This design was run with modified .lib files in place of the original ASAP7 PDK's. Gate delays, capacitances and power were changed (see the excerpt below), so these are not the results of the original ASAP7. The PDK's .lef, .gds and wire RC files are unchanged.

===== config.mk =====
export PLATFORM = asap7
export DESIGN_NAME = axis_to_aes_if_flat
export DESIGN_NICKNAME = d
export VERILOG_FILES = /design/src/rtl/axis_to_aes_if_pkg.sv /design/src/rtl/axis_to_aes_if_if.sv /design/src/rtl/axis_to_aes_if_skid.sv /design/src/rtl/axis_to_aes_if.sv /design/src/flat_wrapper.sv
export SDC_FILE = /design/constraint.sdc
export NUM_CORES = 1
export LEC_CHECK = 0
export BUFFER_PORTS_ARGS = -buffer_cell BUFx2_ASAP7_75t_R
export CORE_ASPECT_RATIO = 1.4
export CORE_MARGIN = 1.2
export CORE_UTILIZATION = 41
export CORNER = TC
export DETAILED_ROUTE_END_ITERATION = 7
export HOLD_SLACK_MARGIN = 5.0
export PLACE_DENSITY = 0.6
export RECOVER_POWER = 100
export SLEW_MARGIN = 15
export SYNTH_ARGS = -nofsm -noshare
export SYNTH_HDL_FRONTEND = slang
export SYNTH_SLANG_ARGS = --single-unit
export TC_NLDM_LIB_FILES = /design/modified/asap7sc7p5t_AO_RVT_TT_nldm_211120.lib /design/modified/asap7sc7p5t_INVBUF_RVT_TT_nldm_220122.lib /design/modified/asap7sc7p5t_OA_RVT_TT_nldm_211120.lib /design/modified/asap7sc7p5t_SIMPLE_RVT_TT_nldm_211120.lib /design/modified/asap7sc7p5t_SEQ_RVT_TT_nldm_220123.lib

===== constraint.sdc =====
# times in ps, capacitances in fF
create_clock -name clk -period 550 [get_ports clk]
set_input_delay 27.5 -clock clk [delete_from_list [all_inputs] [get_ports clk]]
set_output_delay 27.5 -clock clk [all_outputs]
set_load 0.5 [all_outputs]

===== src/rtl/axis_to_aes_if_pkg.sv =====
// Shared definitions for the AES-CTR AXIS ingress/egress glue: default widths and tkeep legality.
// Pure declarations; no latency or flow-control behaviour of its own.
package axis_to_aes_if_pkg;

  localparam int DATA_W_DEF = 128;
  localparam int KEEP_W_DEF = DATA_W_DEF / 8;
  localparam logic [KEEP_W_DEF-1:0] ALL_ONES_KEEP = '1;

  // Widest tkeep the legality helper accepts; callers zero-extend into it.
  localparam int KEEP_MAX = 64;

  // Non-last beats must be fully populated; a last beat must be a nonzero LSB-contiguous run.
  function automatic logic keep_legal(input logic [KEEP_MAX-1:0] keep, input logic last,
                                      input int keep_w);
    logic [KEEP_MAX-1:0] mask;
    mask = '0;
    for (int i = 0; i < KEEP_MAX; i++) begin
      mask[i] = (i < keep_w);
    end
    if (!last) begin
      return keep == mask;
    end
    return (keep != '0) && ((keep & ~mask) == '0) && ((keep & (keep + 1'b1)) == '0);
  endfunction

endpackage


===== src/rtl/axis_to_aes_if_if.sv =====
// Bundle of the AXIS slave side, the AES core input side and the error counter.
// slave is the glue's view, master the view of whatever drives the stream and the core ready.
interface axis_to_aes_if_if
  import axis_to_aes_if_pkg::*;
#(
  parameter int DATA_W = DATA_W_DEF,
  parameter int KEEP_W = DATA_W / 8,
  parameter int IDX_W  = 32,
  parameter int ERR_W  = 16
);
  logic [DATA_W-1:0] s_tdata;
  logic [KEEP_W-1:0] s_tkeep;
  logic              s_tlast;
  logic              s_tvalid;
  logic              s_tready;

  logic [DATA_W-1:0] in_data;
  logic [KEEP_W-1:0] in_keep;
  logic              in_last;
  logic              in_first;
  logic [IDX_W-1:0]  in_blk_idx;
  logic              in_err;
  logic              in_valid;
  logic              in_ready;

  logic [ERR_W-1:0]  err_cnt;

  modport slave (
    input  s_tdata, s_tkeep, s_tlast, s_tvalid, in_ready,
    output s_tready, in_data, in_keep, in_last, in_first, in_blk_idx, in_err, in_valid, err_cnt
  );

  modport master (
    output s_tdata, s_tkeep, s_tlast, s_tvalid, in_ready,
    input  s_tready, in_data, in_keep, in_last, in_first, in_blk_idx, in_err, in_valid, err_cnt
  );
endinterface


===== src/rtl/axis_to_aes_if_skid.sv =====
// Two-entry skid buffer (output register + skid register), full throughput, registered up_rdy.
// 1-cycle latency; up_rdy drops on the edge that fills the skid and rises on the edge that empties it.
module axis_to_aes_if_skid #(
  parameter int         W       = 8,
  parameter logic [W-1:0] RST_DAT = '0
) (
  input  logic         clk,
  input  logic         rst,
  input  logic         up_vld,
  output logic         up_rdy,
  input  logic [W-1:0] up_dat,
  output logic         dn_vld,
  input  logic         dn_rdy,
  output logic [W-1:0] dn_dat
);
  logic         out_vld;
  logic         skid_vld;
  logic         rdy_q;
  logic [W-1:0] out_dat;
  logic [W-1:0] skid_dat;
  logic         accept;
  logic         out_free;

  assign accept   = up_vld & rdy_q;
  assign out_free = ~out_vld | dn_rdy;

  // rdy_q is 0 whenever skid_vld is 1, so a skid refill never races an accept.
  always_ff @(posedge clk) begin
    if (rst) begin
      out_vld  <= 1'b0;
      skid_vld <= 1'b0;
      rdy_q    <= 1'b0;
      out_dat  <= RST_DAT;
      skid_dat <= RST_DAT;
    end else if (out_free) begin
      rdy_q <= 1'b1;
      if (skid_vld) begin
        out_vld  <= 1'b1;
        out_dat  <= skid_dat;
        skid_vld <= 1'b0;
      end else if (accept) begin
        out_vld <= 1'b1;
        out_dat <= up_dat;
      end else begin
        out_vld <= 1'b0;
      end
    end else if (accept) begin
      skid_vld <= 1'b1;
      skid_dat <= up_dat;
      rdy_q    <= 1'b0;
    end else begin
      rdy_q <= ~skid_vld;
    end
  end

  assign up_rdy = rdy_q;
  assign dn_vld = out_vld;
  assign dn_dat = out_dat;
endmodule


===== src/rtl/axis_to_aes_if.sv =====
// AXIS slave to AES-CTR core input: frames packets (first flag, block index, tkeep legality, error count).
// 1-cycle latency at 1 beat/cycle; s_tready is registered and drops only when the skid register is full.
module axis_to_aes_if
  import axis_to_aes_if_pkg::*;
#(
  parameter int DATA_W = DATA_W_DEF,
  parameter int KEEP_W = DATA_W / 8,
  parameter int IDX_W  = 32,
  parameter int ERR_W  = 16
) (
  input  logic               clk,
  input  logic               rst,
  axis_to_aes_if_if.slave    bus
);
  typedef struct packed {
    logic [DATA_W-1:0] data;
    logic [KEEP_W-1:0] keep;
    logic              last;
    logic              first;
    logic [IDX_W-1:0]  blk_idx;
    logic              err;
  } beat_t;

  localparam beat_t RST_BEAT = '{data: '0, keep: '0, last: 1'b0, first: 1'b1,
                                 blk_idx: '0, err: 1'b0};

  logic             rdy;
  logic             accept;
  logic             illegal;
  logic             first_q;
  logic [IDX_W-1:0] idx_q;
  logic [ERR_W-1:0] err_q;
  beat_t            up_beat;
  beat_t            dn_beat;

  assign accept  = bus.s_tvalid & rdy;
  assign illegal = !keep_legal(KEEP_MAX'(bus.s_tkeep), bus.s_tlast, KEEP_W);

  // Annotations are stamped at s-side accept so they ride through the buffer with their beat.
  assign up_beat = '{data: bus.s_tdata, keep: bus.s_tkeep, last: bus.s_tlast, first: first_q,
                     blk_idx: idx_q, err: illegal};

  always_ff @(posedge clk) begin
    if (rst) begin
      first_q <= 1'b1;
      idx_q   <= '0;
      err_q   <= '0;
    end else if (accept) begin
      first_q <= bus.s_tlast;
      idx_q   <= bus.s_tlast ? '0 : idx_q + 1'b1;
      if (illegal && (err_q != '1)) begin
        err_q <= err_q + 1'b1;
      end
    end
  end

  axis_to_aes_if_skid #(
    .W       ($bits(beat_t)),
    .RST_DAT (RST_BEAT)
  ) u_skid (
    .clk    (clk),
    .rst    (rst),
    .up_vld (bus.s_tvalid),
    .up_rdy (rdy),
    .up_dat (up_beat),
    .dn_vld (bus.in_valid),
    .dn_rdy (bus.in_ready),
    .dn_dat (dn_beat)
  );

  assign bus.s_tready   = rdy;
  assign bus.in_data    = dn_beat.data;
  assign bus.in_keep    = dn_beat.keep;
  assign bus.in_last    = dn_beat.last;
  assign bus.in_first   = dn_beat.first;
  assign bus.in_blk_idx = dn_beat.blk_idx;
  assign bus.in_err     = dn_beat.err;
  assign bus.err_cnt    = err_q;
endmodule


===== src/flat_wrapper.sv =====
// flat-port wrapper written by rule: the top's interface ports become plain ports
module axis_to_aes_if_flat import axis_to_aes_if_pkg::*;
#(
  parameter int DATA_W = DATA_W_DEF,
  parameter int KEEP_W = DATA_W / 8,
  parameter int IDX_W  = 32,
  parameter int ERR_W  = 16
)
  (clk, rst, bus_s_tdata, bus_s_tkeep, bus_s_tlast, bus_s_tvalid, bus_in_ready, bus_s_tready, bus_in_data, bus_in_keep, bus_in_last, bus_in_first, bus_in_blk_idx, bus_in_err, bus_in_valid, bus_err_cnt);
  axis_to_aes_if_if #(.DATA_W(DATA_W), .KEEP_W(KEEP_W), .IDX_W(IDX_W), .ERR_W(ERR_W)) bus_i ();
  input  logic clk;
  input  logic rst;
  input wire logic [$bits(bus_i.s_tdata)-1:0] bus_s_tdata;
  input wire logic [$bits(bus_i.s_tkeep)-1:0] bus_s_tkeep;
  input wire logic [$bits(bus_i.s_tlast)-1:0] bus_s_tlast;
  input wire logic [$bits(bus_i.s_tvalid)-1:0] bus_s_tvalid;
  input wire logic [$bits(bus_i.in_ready)-1:0] bus_in_ready;
  output wire logic [$bits(bus_i.s_tready)-1:0] bus_s_tready;
  output wire logic [$bits(bus_i.in_data)-1:0] bus_in_data;
  output wire logic [$bits(bus_i.in_keep)-1:0] bus_in_keep;
  output wire logic [$bits(bus_i.in_last)-1:0] bus_in_last;
  output wire logic [$bits(bus_i.in_first)-1:0] bus_in_first;
  output wire logic [$bits(bus_i.in_blk_idx)-1:0] bus_in_blk_idx;
  output wire logic [$bits(bus_i.in_err)-1:0] bus_in_err;
  output wire logic [$bits(bus_i.in_valid)-1:0] bus_in_valid;
  output wire logic [$bits(bus_i.err_cnt)-1:0] bus_err_cnt;
  assign bus_i.s_tdata = bus_s_tdata;
  assign bus_i.s_tkeep = bus_s_tkeep;
  assign bus_i.s_tlast = bus_s_tlast;
  assign bus_i.s_tvalid = bus_s_tvalid;
  assign bus_i.in_ready = bus_in_ready;
  assign bus_s_tready = bus_i.s_tready;
  assign bus_in_data = bus_i.in_data;
  assign bus_in_keep = bus_i.in_keep;
  assign bus_in_last = bus_i.in_last;
  assign bus_in_first = bus_i.in_first;
  assign bus_in_blk_idx = bus_i.in_blk_idx;
  assign bus_in_err = bus_i.in_err;
  assign bus_in_valid = bus_i.in_valid;
  assign bus_err_cnt = bus_i.err_cnt;
  axis_to_aes_if #(.DATA_W(DATA_W), .KEEP_W(KEEP_W), .IDX_W(IDX_W), .ERR_W(ERR_W)) u_core (.clk(clk), .rst(rst), .bus(bus_i));
endmodule

===== asap7_excerpts/config.mk =====
# From asap7/config.mk (excerpt)
# The design's config.mk overrides what is set with ?=.
export DONT_USE_CELLS          = *x1p*_ASAP7* *xp*_ASAP7*
export DONT_USE_CELLS          += SDF* ICG*
export IO_PLACER_H             ?= M4
export IO_PLACER_V             ?= M5
export PLACE_DENSITY ?= 0.60
export MIN_ROUTING_LAYER       ?= M2
export MIN_CLK_ROUTING_LAYER   ?= M4
export MAX_ROUTING_LAYER       ?= M7

===== asap7_excerpts/tech.lef =====
# From asap7/lef/asap7_tech_1x_201209.lef (excerpt)
LAYER M1
  TYPE ROUTING ;
  DIRECTION VERTICAL ;
  PITCH 0.036 ;
  WIDTH 0.018 ;
END M1
LAYER M2
  TYPE ROUTING ;
  DIRECTION HORIZONTAL ;
  WIDTH 0.018 ;
  PITCH 0.045 0.036 ;
END M2
LAYER M3
  TYPE ROUTING ;
  DIRECTION VERTICAL ;
  PITCH 0.036 ;
  WIDTH 0.018 ;
END M3
LAYER M4
  TYPE ROUTING ;
  DIRECTION HORIZONTAL ;
  PITCH 0.048 ;
  WIDTH 0.024 ;
END M4
LAYER M5
  TYPE ROUTING ;
  DIRECTION VERTICAL ;
  PITCH 0.048 ;
  WIDTH 0.024 ;
END M5
LAYER M6
  TYPE ROUTING ;
  DIRECTION HORIZONTAL ;
  PITCH 0.064 ;
  WIDTH 0.032 ;
END M6
LAYER M7
  TYPE ROUTING ;
  DIRECTION VERTICAL ;
  PITCH 0.064 ;
  WIDTH 0.032 ;
  TYPE ROUTING ;
  DIRECTION VERTICAL ;
END M7
# From asap7/lef/asap7sc7p5t_28_R_1x_220121a.lef (excerpt)
SITE asap7sc7p5t
  CLASS CORE ;
  SIZE 0.054 BY 0.270 ;
END asap7sc7p5t

===== asap7_excerpts/setRC.tcl =====
# From asap7/setRC.tcl (excerpt)
# Resistance in kohm and capacitance in fF, per um of wire. Final timing uses extracted values instead.
set_layer_rc -layer M2 -resistance 4.62311E-02 -capacitance 1.84542E-01
set_layer_rc -layer M3 -resistance 3.63251E-02 -capacitance 1.53955E-01
set_layer_rc -layer M4 -resistance 2.03083E-02 -capacitance 1.89434E-01
set_layer_rc -layer M5 -resistance 1.93005E-02 -capacitance 1.71593E-01
set_layer_rc -layer M6 -resistance 1.18619E-02 -capacitance 1.76146E-01
set_layer_rc -layer M7 -resistance 1.25311E-02 -capacitance 1.47030E-01
set_wire_rc -signal -resistance 3.23151E-02 -capacitance 1.73323E-01
set_wire_rc -clock -resistance 5.13971E-02 -capacitance 1.44549E-01

===== asap7_excerpts/modified/cells.lib =====
/* modified .lib (not the original values) */
/* An excerpt, not the whole library; the values are the modified ones that the flow read. It holds,
   for a selection of cell families, the type with the most instances after synthesis (run 1). It
   also covers part of the worst setup path after layout (run 1). Some of that path's arcs have
   their delay table, with only the index points near the path's slews and loads. Of an arc's
   conditions, only those that set its delay on the path are kept. Further tables are examples, with
   their first few index points only. All files have the units and conditions of the first. Other
   cells, attributes and tables are omitted. */
/* /design/modified/asap7sc7p5t_AO_RVT_TT_nldm_211120.lib (modified) */
library (asap7sc7p5t_AO_RVT_TT_nldm_211120) {
  delay_model : table_lookup;
  capacitive_load_unit (1,ff);
  leakage_power_unit : "1pW";
  time_unit : "1ps";
  voltage_unit : "1V";
  input_threshold_pct_fall : 50;
  input_threshold_pct_rise : 50;
  nom_voltage : 0.7;
  output_threshold_pct_fall : 50;
  output_threshold_pct_rise : 50;
  slew_lower_threshold_pct_fall : 10;
  slew_lower_threshold_pct_rise : 10;
  slew_upper_threshold_pct_fall : 90;
  slew_upper_threshold_pct_rise : 90;
  lu_table_template (delay_template_7x7_x1) {
    variable_1 : input_net_transition;
    variable_2 : total_output_net_capacitance;
  }
  power_lut_template (power_template_7x7_x1) {
    variable_1 : input_transition_time;
    variable_2 : total_output_net_capacitance;
  }
  cell (AOI211x1_ASAP7_75t_R) {
    area : 0.17496;
    leakage_power () {
      value : 97.0584;
    }
    pin (Y) {
      direction : output;
      function : "(!A1 * !B * !C) + (!A2 * !B * !C)";
      max_capacitance : 46.08;
      timing () {
        related_pin : "B";
        timing_sense : negative_unate;
        timing_type : combinational;
        when : "(!A1 * A2 * !C)";
        cell_fall (delay_template_7x7_x1) {
          index_1 ("10, 20");
          index_2 ("0.72, 1.44");
          values ( \
            "8.0582, 10.0317", \
            "10.5764, 12.8382" \
          );
        }
      }
      internal_power () {
        related_pin : "C";
        when : "(!A1 * !A2 * !B)";
        rise_power (power_template_7x7_x1) {
          index_1 ("5, 10");
          index_2 ("0.72, 1.44, 2.88");
          values ( \
            "0.155985, 0.158032, 0.159822", \
            "0.15217, 0.154145, 0.15713" \
          );
        }
      }
    }
    pin (A1) {
      direction : input;
      capacitance : 0.813138;
      rise_capacitance : 0.805227;
      fall_capacitance : 0.813138;
    }
    pin (A2) {
      direction : input;
      capacitance : 0.896007;
      rise_capacitance : 0.880381;
      fall_capacitance : 0.896007;
    }
    pin (B) {
      direction : input;
      capacitance : 0.871865;
      rise_capacitance : 0.858293;
      fall_capacitance : 0.871865;
    }
    pin (C) {
      direction : input;
      capacitance : 0.954548;
      rise_capacitance : 0.954548;
      fall_capacitance : 0.953875;
    }
  }
}
/* /design/modified/asap7sc7p5t_INVBUF_RVT_TT_nldm_220122.lib (modified) */
library (asap7sc7p5t_INVBUF_RVT_TT_nldm_211120) {
  lu_table_template (delay_template_7x7_x1) {
    variable_1 : input_net_transition;
    variable_2 : total_output_net_capacitance;
  }
  cell (BUFx2_ASAP7_75t_R) {
    area : 0.0729;
    leakage_power () {
      value : 189.632;
    }
    pin (Y) {
      direction : output;
      function : "A";
      max_capacitance : 92.16;
      timing () {
        related_pin : "A";
        timing_sense : positive_unate;
        timing_type : combinational;
        cell_rise (delay_template_7x7_x1) {
          index_1 ("80, 160, 320");
          index_2 ("11.52, 23.04, 46.08, 92.16");
          values ( \
            "37.6748, 52.9992, 83.5859, 144.617", \
            "44.4483, 59.789, 90.5599, 151.498", \
            "53.4021, 68.616, 99.1982, 160.308" \
          );
        }
      }
    }
    pin (A) {
      direction : input;
      capacitance : 0.406052;
      rise_capacitance : 0.406052;
      fall_capacitance : 0.406015;
    }
  }
  cell (INVx1_ASAP7_75t_R) {
    area : 0.04374;
    leakage_power () {
      value : 75.715;
    }
    pin (Y) {
      direction : output;
      function : "!A";
      max_capacitance : 46.08;
      timing () {
        related_pin : "A";
        timing_sense : negative_unate;
        timing_type : combinational;
        cell_rise (delay_template_7x7_x1) {
          index_1 ("5, 10, 20");
          index_2 ("0.72, 1.44");
          values ( \
            "5.45665, 7.77459", \
            "6.87249, 9.17656", \
            "9.15863, 12.0622" \
          );
        }
      }
    }
    pin (A) {
      direction : input;
      capacitance : 0.613729;
      rise_capacitance : 0.613729;
      fall_capacitance : 0.613451;
    }
  }
}
/* /design/modified/asap7sc7p5t_OA_RVT_TT_nldm_211120.lib (modified) */
library (asap7sc7p5t_OA_RVT_TT_nldm_211120) {
  lu_table_template (delay_template_7x7_x1) {
    variable_1 : input_net_transition;
    variable_2 : total_output_net_capacitance;
  }
  power_lut_template (power_template_7x7_x1) {
    variable_1 : input_transition_time;
    variable_2 : total_output_net_capacitance;
  }
  cell (OA211x2_ASAP7_75t_R) {
    area : 0.11664;
    leakage_power () {
      value : 175.875;
    }
    pin (Y) {
      direction : output;
      function : "(A1 * B * C) + (A2 * B * C)";
      max_capacitance : 92.16;
      timing () {
        related_pin : "C";
        timing_sense : positive_unate;
        timing_type : combinational;
        when : "(A1 * !A2 * B)";
        cell_rise (delay_template_7x7_x1) {
          index_1 ("10, 20");
          index_2 ("1.44, 2.88");
          values ( \
            "24.9025, 28.5576", \
            "26.5394, 30.1866" \
          );
        }
      }
      internal_power () {
        related_pin : "C";
        when : "(!A1 * A2 * B)";
        rise_power (power_template_7x7_x1) {
          index_1 ("5, 10");
          index_2 ("1.44, 2.88, 5.76");
          values ( \
            "0.114944, 0.11872, 0.123544", \
            "0.11374, 0.117601, 0.122756" \
          );
        }
      }
    }
    pin (A1) {
      direction : input;
      capacitance : 0.37095;
      rise_capacitance : 0.367173;
      fall_capacitance : 0.37095;
    }
    pin (A2) {
      direction : input;
      capacitance : 0.39285;
      rise_capacitance : 0.392655;
      fall_capacitance : 0.39285;
    }
    pin (B) {
      direction : input;
      capacitance : 0.299297;
      rise_capacitance : 0.299297;
      fall_capacitance : 0.294537;
    }
    pin (C) {
      direction : input;
      capacitance : 0.307385;
      rise_capacitance : 0.307385;
      fall_capacitance : 0.300851;
    }
  }
}
/* /design/modified/asap7sc7p5t_SIMPLE_RVT_TT_nldm_211120.lib (modified) */
library (asap7sc7p5t_SIMPLE_RVT_TT_nldm_211120) {
  lu_table_template (delay_template_7x7_x1) {
    variable_1 : input_net_transition;
    variable_2 : total_output_net_capacitance;
  }
  cell (AND3x1_ASAP7_75t_R) {
    area : 0.08748;
    leakage_power () {
      value : 153.155;
    }
    pin (Y) {
      direction : output;
      function : "(A * B * C)";
      max_capacitance : 46.08;
      timing () {
        related_pin : "A";
        timing_sense : positive_unate;
        timing_type : combinational;
        cell_rise (delay_template_7x7_x1) {
          index_1 ("5, 10, 20");
          index_2 ("0.72, 1.44, 2.88");
          values ( \
            "15.5513, 18.2368, 22.8295", \
            "16.4713, 19.1904, 23.7303", \
            "18.5062, 21.1471, 25.7318" \
          );
        }
      }
    }
    pin (A) {
      direction : input;
      capacitance : 0.53078;
      rise_capacitance : 0.530192;
      fall_capacitance : 0.53078;
    }
    pin (B) {
      direction : input;
      capacitance : 0.497714;
      rise_capacitance : 0.497714;
      fall_capacitance : 0.486991;
    }
    pin (C) {
      direction : input;
      capacitance : 0.497061;
      rise_capacitance : 0.497061;
      fall_capacitance : 0.485349;
    }
  }
  cell (NAND2x1_ASAP7_75t_R) {
    area : 0.08748;
    leakage_power () {
      value : 158.75;
    }
    pin (Y) {
      direction : output;
      function : "(!A) + (!B)";
      max_capacitance : 46.08;
      timing () {
        related_pin : "A";
        timing_sense : negative_unate;
        timing_type : combinational;
        cell_rise (delay_template_7x7_x1) {
          index_1 ("5, 10, 20");
          index_2 ("0.72, 1.44, 2.88");
          values ( \
            "6.4338, 8.27161, 11.8561", \
            "7.49735, 9.39548, 12.968", \
            "9.76543, 11.6278, 15.2446" \
          );
        }
      }
    }
    pin (A) {
      direction : input;
      capacitance : 0.980281;
      rise_capacitance : 0.980281;
      fall_capacitance : 0.944431;
    }
    pin (B) {
      direction : input;
      capacitance : 0.980428;
      rise_capacitance : 0.978955;
      fall_capacitance : 0.980428;
    }
  }
  cell (NOR2x1_ASAP7_75t_R) {
    area : 0.08748;
    leakage_power () {
      value : 145.251;
    }
    pin (Y) {
      direction : output;
      function : "(!A * !B)";
      max_capacitance : 46.08;
      timing () {
        related_pin : "A";
        timing_sense : negative_unate;
        timing_type : combinational;
        cell_rise (delay_template_7x7_x1) {
          index_1 ("5, 10, 20");
          index_2 ("0.72, 1.44, 2.88");
          values ( \
            "9.8759, 12.8614, 18.7428", \
            "11.4759, 14.4849, 20.3969", \
            "14.0162, 17.3645, 23.3082" \
          );
        }
      }
    }
    pin (A) {
      direction : input;
      capacitance : 0.821115;
      rise_capacitance : 0.790269;
      fall_capacitance : 0.821115;
    }
    pin (B) {
      direction : input;
      capacitance : 0.834088;
      rise_capacitance : 0.834088;
      fall_capacitance : 0.832062;
    }
  }
  cell (OR2x2_ASAP7_75t_R) {
    area : 0.08748;
    leakage_power () {
      value : 177.219;
    }
    pin (Y) {
      direction : output;
      function : "(A) + (B)";
      max_capacitance : 92.16;
      timing () {
        related_pin : "A";
        timing_sense : positive_unate;
        timing_type : combinational;
        cell_rise (delay_template_7x7_x1) {
          index_1 ("160, 320");
          index_2 ("1.44, 2.88, 5.76");
          values ( \
            "36.992, 39.8653, 44.6335", \
            "48.423, 51.64, 56.6987" \
          );
        }
      }
    }
    pin (A) {
      direction : input;
      capacitance : 0.400306;
      rise_capacitance : 0.391412;
      fall_capacitance : 0.400306;
    }
    pin (B) {
      direction : input;
      capacitance : 0.411404;
      rise_capacitance : 0.411404;
      fall_capacitance : 0.410452;
    }
  }
  cell (XOR2x2_ASAP7_75t_R) {
    area : 0.16038;
    leakage_power () {
      value : 394.837;
    }
    pin (Y) {
      direction : output;
      function : "(A * !B) + (!A * B)";
      max_capacitance : 92.16;
      timing () {
        related_pin : "A";
        timing_sense : positive_unate;
        timing_type : combinational;
        when : "!B";
        cell_rise (delay_template_7x7_x1) {
          index_1 ("5, 10");
          index_2 ("1.44, 2.88, 5.76");
          values ( \
            "17.246, 20.1708, 25.1835", \
            "18.1491, 21.072, 26.0846" \
          );
        }
      }
    }
    pin (A) {
      direction : input;
      capacitance : 0.920837;
      rise_capacitance : 0.839147;
      fall_capacitance : 0.920837;
    }
    pin (B) {
      direction : input;
      capacitance : 0.972031;
      rise_capacitance : 0.972031;
      fall_capacitance : 0.964337;
    }
  }
}
/* /design/modified/asap7sc7p5t_SEQ_RVT_TT_nldm_220123.lib (modified) */
library (asap7sc7p5t_SEQ_RVT_TT_nldm_220123) {
  lu_table_template (delay_template_7x7) {
    variable_1 : input_net_transition;
    variable_2 : total_output_net_capacitance;
  }
  power_lut_template (passive_power_template_7x1) {
    variable_1 : input_transition_time;
  }
  cell (DFFHQNx1_ASAP7_75t_R) {
    area : 0.2916;
    leakage_power () {
      value : 241.224;
    }
    pin (QN) {
      direction : output;
      function : "IQN";
      max_capacitance : 46.08;
      timing () {
        related_pin : "CLK";
        timing_sense : non_unate;
        timing_type : rising_edge;
        cell_rise (delay_template_7x7) {
          index_1 ("5, 10, 20");
          index_2 ("23.04, 46.08");
          values ( \
            "101.025, 165.476", \
            "102.251, 166.709", \
            "104.569, 169.02" \
          );
        }
      }
    }
    pin (CLK) {
      direction : input;
      capacitance : 0.498473;
      rise_capacitance : 0.49819;
      fall_capacitance : 0.498473;
      internal_power () {
        when : "(!D * !QN)";
        fall_power (passive_power_template_7x1) {
          index_1 ("5, 10");
          values ( \
            "0.441854, 0.439212" \
          );
        }
      }
    }
    pin (D) {
      direction : input;
      capacitance : 0.586763;
      rise_capacitance : 0.586763;
      fall_capacitance : 0.583491;
    }
    ff (IQN,IQNN) {
      clocked_on : "CLK";
      next_state : "!D";
    }
  }
}

Results with the modified .lib:
* Use of the excerpt's cells after synthesis (run 1)
** Instances and area
- DFFHQNx1 :: count 410, area 119.556 sq um
- OA211x2 :: count 363, area 42.340 sq um
- BUFx2 :: count 362, area 26.390 sq um
- NAND2x1 :: count 333, area 29.131 sq um
- INVx1 :: count 248, area 10.848 sq um
- AOI211x1 :: count 177, area 30.968 sq um
- OR2x2 :: count 49, area 4.287 sq um
- AND3x1 :: count 30, area 2.624 sq um
- XOR2x2 :: count 12, area 1.925 sq um
- NOR2x1 :: count 11, area 0.962 sq um
- types not in the excerpt (19) :: count 117, area 12.801 sq um
- all cells :: count 2112, area 281.831 sq um

* Slew, load and delay along the final worst setup path (run 1)
Extracted parasitics: loads include the wires, and delays are computed at the effective capacitance, not at the whole load.
** Launch
- Path type :: reg-to-reg
- Clock arrival at the launching flip-flop :: 58.5 ps
** Arc by arc
- DFFHQNx1 :: pins CLK -> QN, transitions rise -> rise, input wire delay 0.0 ps, input transition 10.3 ps, fanout 46, load 37.75 fF, cell delay 132.2 ps, output arrival 190.8 ps
- BUFx2 :: pins A -> Y, transitions rise -> rise, input wire delay 6.8 ps, input transition 262.3 ps, fanout 45, load 38.57 fF, cell delay 73.5 ps, output arrival 271.1 ps
- BUFx2 :: pins A -> Y, transitions rise -> rise, input wire delay 13.9 ps, input transition 136.9 ps, fanout 77, load 55.97 fF, cell delay 68.1 ps, output arrival 353.1 ps
- OR2x2 :: pins A -> Y, transitions rise -> rise, input wire delay 64.7 ps, input transition 266.0 ps, fanout 1, load 0.36 fF, cell delay 42.2 ps, output arrival 460.1 ps
- OA211x2 :: pins C -> Y, transitions rise -> rise, input wire delay 0.0 ps, input transition 10.9 ps, fanout 1, load 0.95 fF, cell delay 23.8 ps, output arrival 483.9 ps
- AOI211x1 :: pins B -> Y, transitions rise -> fall, input wire delay 0.1 ps, input transition 12.7 ps, fanout 1, load 0.75 fF, cell delay 8.8 ps, output arrival 492.8 ps
** At the end point
- Data arrival time :: 492.8 ps
- Data required time :: 599.8 ps
- Slack :: 107.0 ps

Results with the modified .lib:
==> results of run 1 <==
==> final timing paths <==
check / depth (start not counted) / start / endpoint
max reg2reg: 5 / u_core.u_skid.skid_vld$_SDFFE_PP0P_ / u_core.u_skid.dn_dat[49]$_SDFFE_PP0P_
min reg2reg: 1 / u_core.first_q$_SDFFE_PP1P_ / u_core.first_q$_SDFFE_PP1P_
min: 3 / bus_s_tdata[60] / u_core.u_skid.skid_dat[111]$_SDFFE_PP0P_
max: 5 / u_core.u_skid.skid_vld$_SDFFE_PP0P_ / u_core.u_skid.dn_dat[49]$_SDFFE_PP0P_
==> state kept, by name, indices dropped and copies added (netlist names) <==
signal,cells
u_core.u_skid.up_rdy,1
u_core.u_skid.dn_vld,1
u_core.bus.err_cnt,16
u_core.u_skid.skid_vld,1
u_core.u_skid.dn_dat,179
u_core.idx_q,32
u_core.u_skid.skid_dat,179
u_core.first_q,1
==> stage by stage <==
stage	util	power [mW]	cell area, um2	setup slack (ps)	cells
3_5_place_dp	0.4268	0.9403	290.1	196.7	2349
3_3_place_gp	0.4268	0.9392	290.1	194.5	2349
2_1_floorplan	-	0.8743	281.8	272.5	2112
6_report	0.4728	1.640	321.4	107.0	2664
5_1_grt	0.4728	1.689	321.4	88.67	2664
4_1_cts	0.4714	1.651	320.5	193.4	2651
==> area by class of cell <==
class | instances | share of cell area
Clock buffer | 38 | 0.03348
Sequential cell | 410 | 0.3720
Tap cell | 228 | 0.02069
Inverter | 248 | 0.03375
Timing Repair Buffer | 638 | 0.1478
Multi-Input combinational cell | 1090 | 0.3886
Clock inverter | 12 | 0.003720
==> cells by family after synthesis <==
group | after synthesis
AOI/OAI and AO/OA | 582
xor gates and xnor gates | 14
buffers and inverters | 612
and+or+nand+nor | 494
DFF | 410
==> power by group through the flow <==
stage | clock network (mW) | registers (mW) | logic [mW]
floorplan | 0 | 0.763 | 0.112
global placement | 0 | 0.767 | 0.173
detailed placement | 0 | 0.767 | 0.174
CTS | 0.697 | 0.753 | 0.201
global route | 0.722 | 0.753 | 0.214
finish | 0.689 | 0.752 | 0.200
==> cells in the final DEF (no fill, tap or decap), types with 6 or more instances in the layout <==
cell type / n
AND3x1: 30
INVx3: 9
OAI21x1: 14
OR3x1: 25
BUFx16f: 27
BUFx6f: 7
AND2x2: 17
XOR2x2: 12
OR5x1: 7
AO21x1: 9
AO31x2: 6
INVx1: 248
BUFx3: 16
DFFHQNx1: 410
AOI211x1: 177
NAND2x1: 333
OR4x1: 18
NOR2x1: 11
OA211x2: 363
OR2x2: 49
BUFx10: 6
BUFx2: 614
==> worst register-to-register path, stage by stage (launching register included) <==
cell      delay, ps
DFFHQNx1        132
BUFx2            80
BUFx2            82
OR2x2           107
OA211x2          24
AOI211x1          9
==> what timing repair did <==
item / CTS / global route
setup buffers: 0 / 0
hold buffers: 252 / 11
endpoints found under the hold margin: 286 / 11
==> routing by layer <==
metal	global-route usage	vias up	wire [um]
M1	-	7606	-
M2	0.2179	10900	2614
M3	0.1940	1033	3262
M4	0.01710	226	476
M5	0.01668	0	176
M6	0	0	0
M7	0	-	0
==> results.txt, run 1 <==
Status = finished, violations left
Failing checks = max-capacitance violations, max-slew violations
Antenna cell count = 0
Arr. time, crit path = 493 ps
Comb power frac = 0.122
Fillers = 3280
Mean post-synth cell area = 0.1334 um2
Multi-input gate area = 124.9 um2
CTS Buf Count = 28
Clock Path Buffers = 3
Sw power = 0.4611 mW
WP data required = 600 ps
Reg2Reg Setup Slack = 107 ps
GR Overflow Total = 0
P&R area growth vs syn = 14.04%
Placer Congestion = 0.5311
IO Port Bufs = 345
Total negative slack = 0 ps
Pre-antenna DRT Iters = 4
RSZ-0062 raised after global routing = no
Fraction of registers with async set/reset = 0
CP startpoint kind = flip-flop
Tightest Pin Transition = 397.6 ps
Drt wl/cell = 2.451 um
Sequential share of power = 0.458
Final WL = 6.530 mm
Slowest cell on crit path = DFFHQNx1
Synth Instances = 2112
Root Driver = BUFx8
Simple-gate share of the synthesized area = 0.1554
DR DRC count = 0
Critical path buffers and inverters = 2
Largest net degree at the start of global routing = 174
Fin crit period = 443.0 ps
Int Pwr = 1.179 mW
Sequential share of the synthesized area = 0.4242
Final Hold Viols = 0
Most common cell in the netlist = DFFHQNx1
Clk network pwr share = 0.420
Final period utilization = 0.8054
Ys Warns = 1
Vias after detailed routing = 19770
First-pass GRT wire length = 10.08 mm
H-tree levels = 1
Num rows = 114
Number of global-route vias before repair = 18710
Largest family of logic cells by synthesized area = compound AO/OA/AOI/OAI gates
Worst path most repeated cell = BUFx2
Die Wd = 24.56 um
Seq cells post-synth = 410
Worst-Skew Late Latency = 63 ps
Biggest area consumer among synthesized cells = DFFHQNx1
Final setup vio count = 0
Hold Path Class = in2reg
CTS tree = built
Clock slew at reported path FFs = 15 ps
Worst path max stage delay = 132 ps
CP Cell Sequence = BUFx2 -> BUFx2 -> OR2x2 -> OA211x2 -> AOI211x1
Slew Viols, Final = 93
Adder-cell share of the synthesized area = 0
Quantity of gates resized following cts = 0
Synth cell count leaders = 410 x DFFHQNx1, 363 x OA211x2, 362 x BUFx2, 333 x NAND2x1, 248 x INVx1
Layout Nets = 2565
DRT iter0 DRCs = 470
GRT Resource Usage Total = 0.09211
Worst relative slew slack = -0.2424
Die area = 820.8 um2
Die Y = 33.42 um
Leak = 352.6 nW
Initial Utilization = 0.4146
IO Pins = 346
Post-route ant nets = 0
Number of max-cap violations = 1
Setup CP Type = reg2reg
Post-synth top flop = DFFHQNx1
Share of cells above drive strength 1 = 0.4700
Worst Setup End Kind = flip-flop
Mapped cell area = 281.8 um2
Core Footprint = 679.8 um2
Cell variety after synth = 29
Pwr dens = 5104 nW/um2
Xor/xnor share of the synthesized area = 0.007967
Register area = 119.6 um2
Max FO, Critical Path = 77
Post-route clock skew = 8.889 ps
Max IR drop VDD = 3998 uV
Post-synthesis compound-gate area fraction = 0.2797
Fmax = 2257 MHz
Hold WS = 7.285 ps
Syn Nets = 2261
Switching share of power = 0.2811
Kind of cell adding the most delay to the critical path = buffers and inverters
Top cells by area, synth = DFFHQNx1 42%, OA211x2 15%, AOI211x1 11%
Post-DP HPWL = 4.098 mm
Clock sink total = 410
Vias per inst = 7.420
Share of the synthesized area in the top cell type = 0.4242
(Power assumes the default switching activity.)
==> run 2, diff against run 1 <==
Settings changed: PLACE_DENSITY 0.6 to 0.63.
Clock period 550 ps to 405 ps, I/O delays scaled along.
Results with the modified .lib:
==> run 2 against run 1 <==
The flow now finishes without violations. Clock skew shrank 2.4 ps. Worst hold slack gained 1.0 ps. Sequential share of layout area shrank 0.61 points. Final cell count grew 2.3%. Combinational power grew 39%. Via count grew 0.57%. Sequential power grew 36%. Design area grew 1.7%. First-iteration DRC count shrank 20%. Largest power group unchanged. Die area is the same. Non-clock buffer count grew 63. Routed wire length shrank 1.6%. Critical endpoint is now u_core.u_skid.dn_dat[151]$_SDFFE_PP0P_.
==> results.txt, run 2 (synthesis results as in run 1) <==
Fillers = 3132 (-4.5%)
WP data required = 450 ps (-149 ps)
Final Hold Viols = 0 (unchanged)
Clock Path Buffers = 3 (unchanged)
IO Pins = 346 (unchanged)
Vias after detailed routing = 19880 (+0.57%)
Non-filler cells, final = 2726 (+2.3%)
Final period utilization = 0.8546 (+0.04919)
Leak = 363.7 nW (+3.1%)
Core Footprint = 679.8 um2 (unchanged)
DR DRC count = 0 (unchanged)
Total negative slack = 0 ps (unchanged)
Arr. time, crit path = 392 ps (-101 ps)
M4 usage = 0.02040 (+0.003300)
Int Pwr = 1.653 mW (+40%)
Register area = 119.6 um2 (unchanged)
Post-DP HPWL = 4.111 mm (+0.30%)
Clock slew at reported path FFs = 11 ps (-5 ps)
Most common cell after layout, fill and taps aside = BUFx2
Worst-Skew Late Latency = 61 ps (-2 ps)
Die Wd = 24.56 um (unchanged)
Worst relative slew slack = 0.1839 (+0.4263)
Final WL = 6.428 mm (-1.6%)
Sequential share of power = 0.448 (-0.010)
Fmax = 2889 MHz (+28%)
GRT Resource Usage Total = 0.09062 (-0.001488)
Max FO, Critical Path = 48 (-38%)
P&R area growth vs syn = 15.94%
Vias per inst = 7.292 (-1.7%)
DRT iter0 DRCs = 377 (-20%)
Number of max-cap violations = 0 (-1)
Overall power = 2.276 mW (+39%)
Tightest Pin Transition = 261.1 ps (-136.4 ps)
Share of cells above drive strength 1 = 0.4832 (+0.01315)
Drt wl/cell = 2.358 um (-3.8%)
CTS Buf Count = 27 (-3.6%)
Fin crit period = 346.1 ps (-96.87 ps)
Final cell utilization of the core = 0.4807 (+0.007914)
Hold Path Class = in2reg
Placer Congestion = 0.5445 (+2.5%)
Root Driver = BUFx8
Initial Utilization = 0.4146 (unchanged)
Number of setup buffers added after CTS = 0 (unchanged)
Switching share of power = 0.2736 (-0.007458)
Dpl cells = 2358 (+0.38%)
Post-route ant nets = 0 (unchanged)
Worst Setup End Kind = flip-flop
Multi-input gate area = 124.9 um2 (about the same)
Antenna cell count = 0 (unchanged)
Number of global-route vias before repair = 19160 (+2.4%)
Die area = 820.8 um2 (unchanged)
Sw power = 0.6228 mW (+35%)
Layout Nets = 2627 (+2.4%)
Clock sink total = 410 (unchanged)
M2 Usage GRT = 0.2071 (-0.01079)
Most frequent cells in the layout = 676 x BUFx2, 410 x DFFHQNx1, 363 x OA211x2
CP startpoint kind = flip-flop
GR Overflow Total = 0 (unchanged)
Max IR drop VDD = 5660 uV (+42%)
Num rows = 114 (unchanged)
Comb power frac = 0.122 (about the same)
First-pass GRT wire length = 10.04 mm (-0.39%)
GRT Max-Usage Layer = M2
H-tree levels = 1 (unchanged)
Final setup vio count = 0 (unchanged)
Clk network pwr share = 0.430 (+0.010)
Setup CP Type = reg2reg
Die Y = 33.42 um (unchanged)
CTS tree = built
M3 Use GR = 0.1937 (-0.0002865)
Slew Viols, Final = 0 (-100%)
RSZ-0062 raised after global routing = no
Largest net degree at the start of global routing = 195 (+12%)
Status = finished clean
Pwr dens = 6965 nW/um2 (+36%)
Post-route clock skew = 6.527 ps (-2.362 ps)
Pre-antenna DRT Iters = 4 (unchanged)
Hold WS = 8.319 ps (+1.034 ps)
IO Port Bufs = 345 (unchanged)
==> run 2: changes by cell type in the layout (fill, tap and decap cells not counted), moves of 3 or more <==
cell and change:
BUFx10 -3, BUFx2 +62, BUFx24 +6, BUFx16f -3
==> run 2: power groups by stage <==
stage	clock (mW)	combinational, mW	sequential [mW]
2_1_floorplan	0	0.152	1.04
3_3_place_gp	0	0.234	1.04
3_5_place_dp	0	0.236	1.04
4_1_cts	0.989	0.279	1.02
5_1_grt	1.02	0.295	1.02
6_report	0.980	0.277	1.02
==> run 2: what timing repair did <==
item	4_1_cts	5_1_grt
hold buffers	318	0
endpoints found under the hold margin	296	0
resized for setup	0	0
==> run 2: critical path, stage by stage, from the launching register on <==
cell and delay (ps):
DFFHQNx1 89, INVx1 14, BUFx3 32, OA21x2 62, BUFx2 42, OA211x2 52
AOI211x1 13
==> run 2: metrics by stage <==
step	worst slack, ps	area (um2)
6_report	58.88	326.8
5_1_grt	40.98	326.8
4_1_cts	83.94	326.8
3_5_place_dp	90.51	291.1
3_3_place_gp	92.22	291.1
2_1_floorplan	127.5	281.8
==> run 2: area by class of cell <==
type	count	share of cell area
multi-input combinational	1090	0.3821
sequential	410	0.3659
timing repair buffer	701	0.1600
clock buffer	38	0.03578
inverter	248	0.03324
tap	228	0.02035
clock inverter	11	0.002588
==> run 2: worst paths after layout <==
check | start | to | slack, ps | cells past startpoint
worst min-delay path | bus_s_tdata[52] | u_core.u_skid.dn_dat[103]$_SDFFE_PP0P_ | 8 | 5
worst max-delay path | u_core.u_skid.skid_vld$_SDFFE_PP0P_ | u_core.u_skid.dn_dat[151]$_SDFFE_PP0P_ | 59 | 6
worst max register to register | u_core.u_skid.skid_vld$_SDFFE_PP0P_ | u_core.u_skid.dn_dat[151]$_SDFFE_PP0P_ | 59 | 6
worst min register to register | u_core.bus.err_cnt[15]$_SDFFE_PP0P_ | u_core.bus.err_cnt[15]$_SDFFE_PP0P_ | 41 | 1
==> run 2: layer usage <==
| layer | vias to the layer above | wire [um] | part of all wire |
|---|---|---|---|
| M1 | 7730 | - | - |
| M4 | 220 | 506 | 0.079 |
| M7 | - | 0 | 0 |
| M6 | 0 | 0 | 0 |
| M3 | 1044 | 3226 | 0.50 |
| M2 | 10890 | 2508 | 0.39 |
| M5 | 0 | 186 | 0.029 |
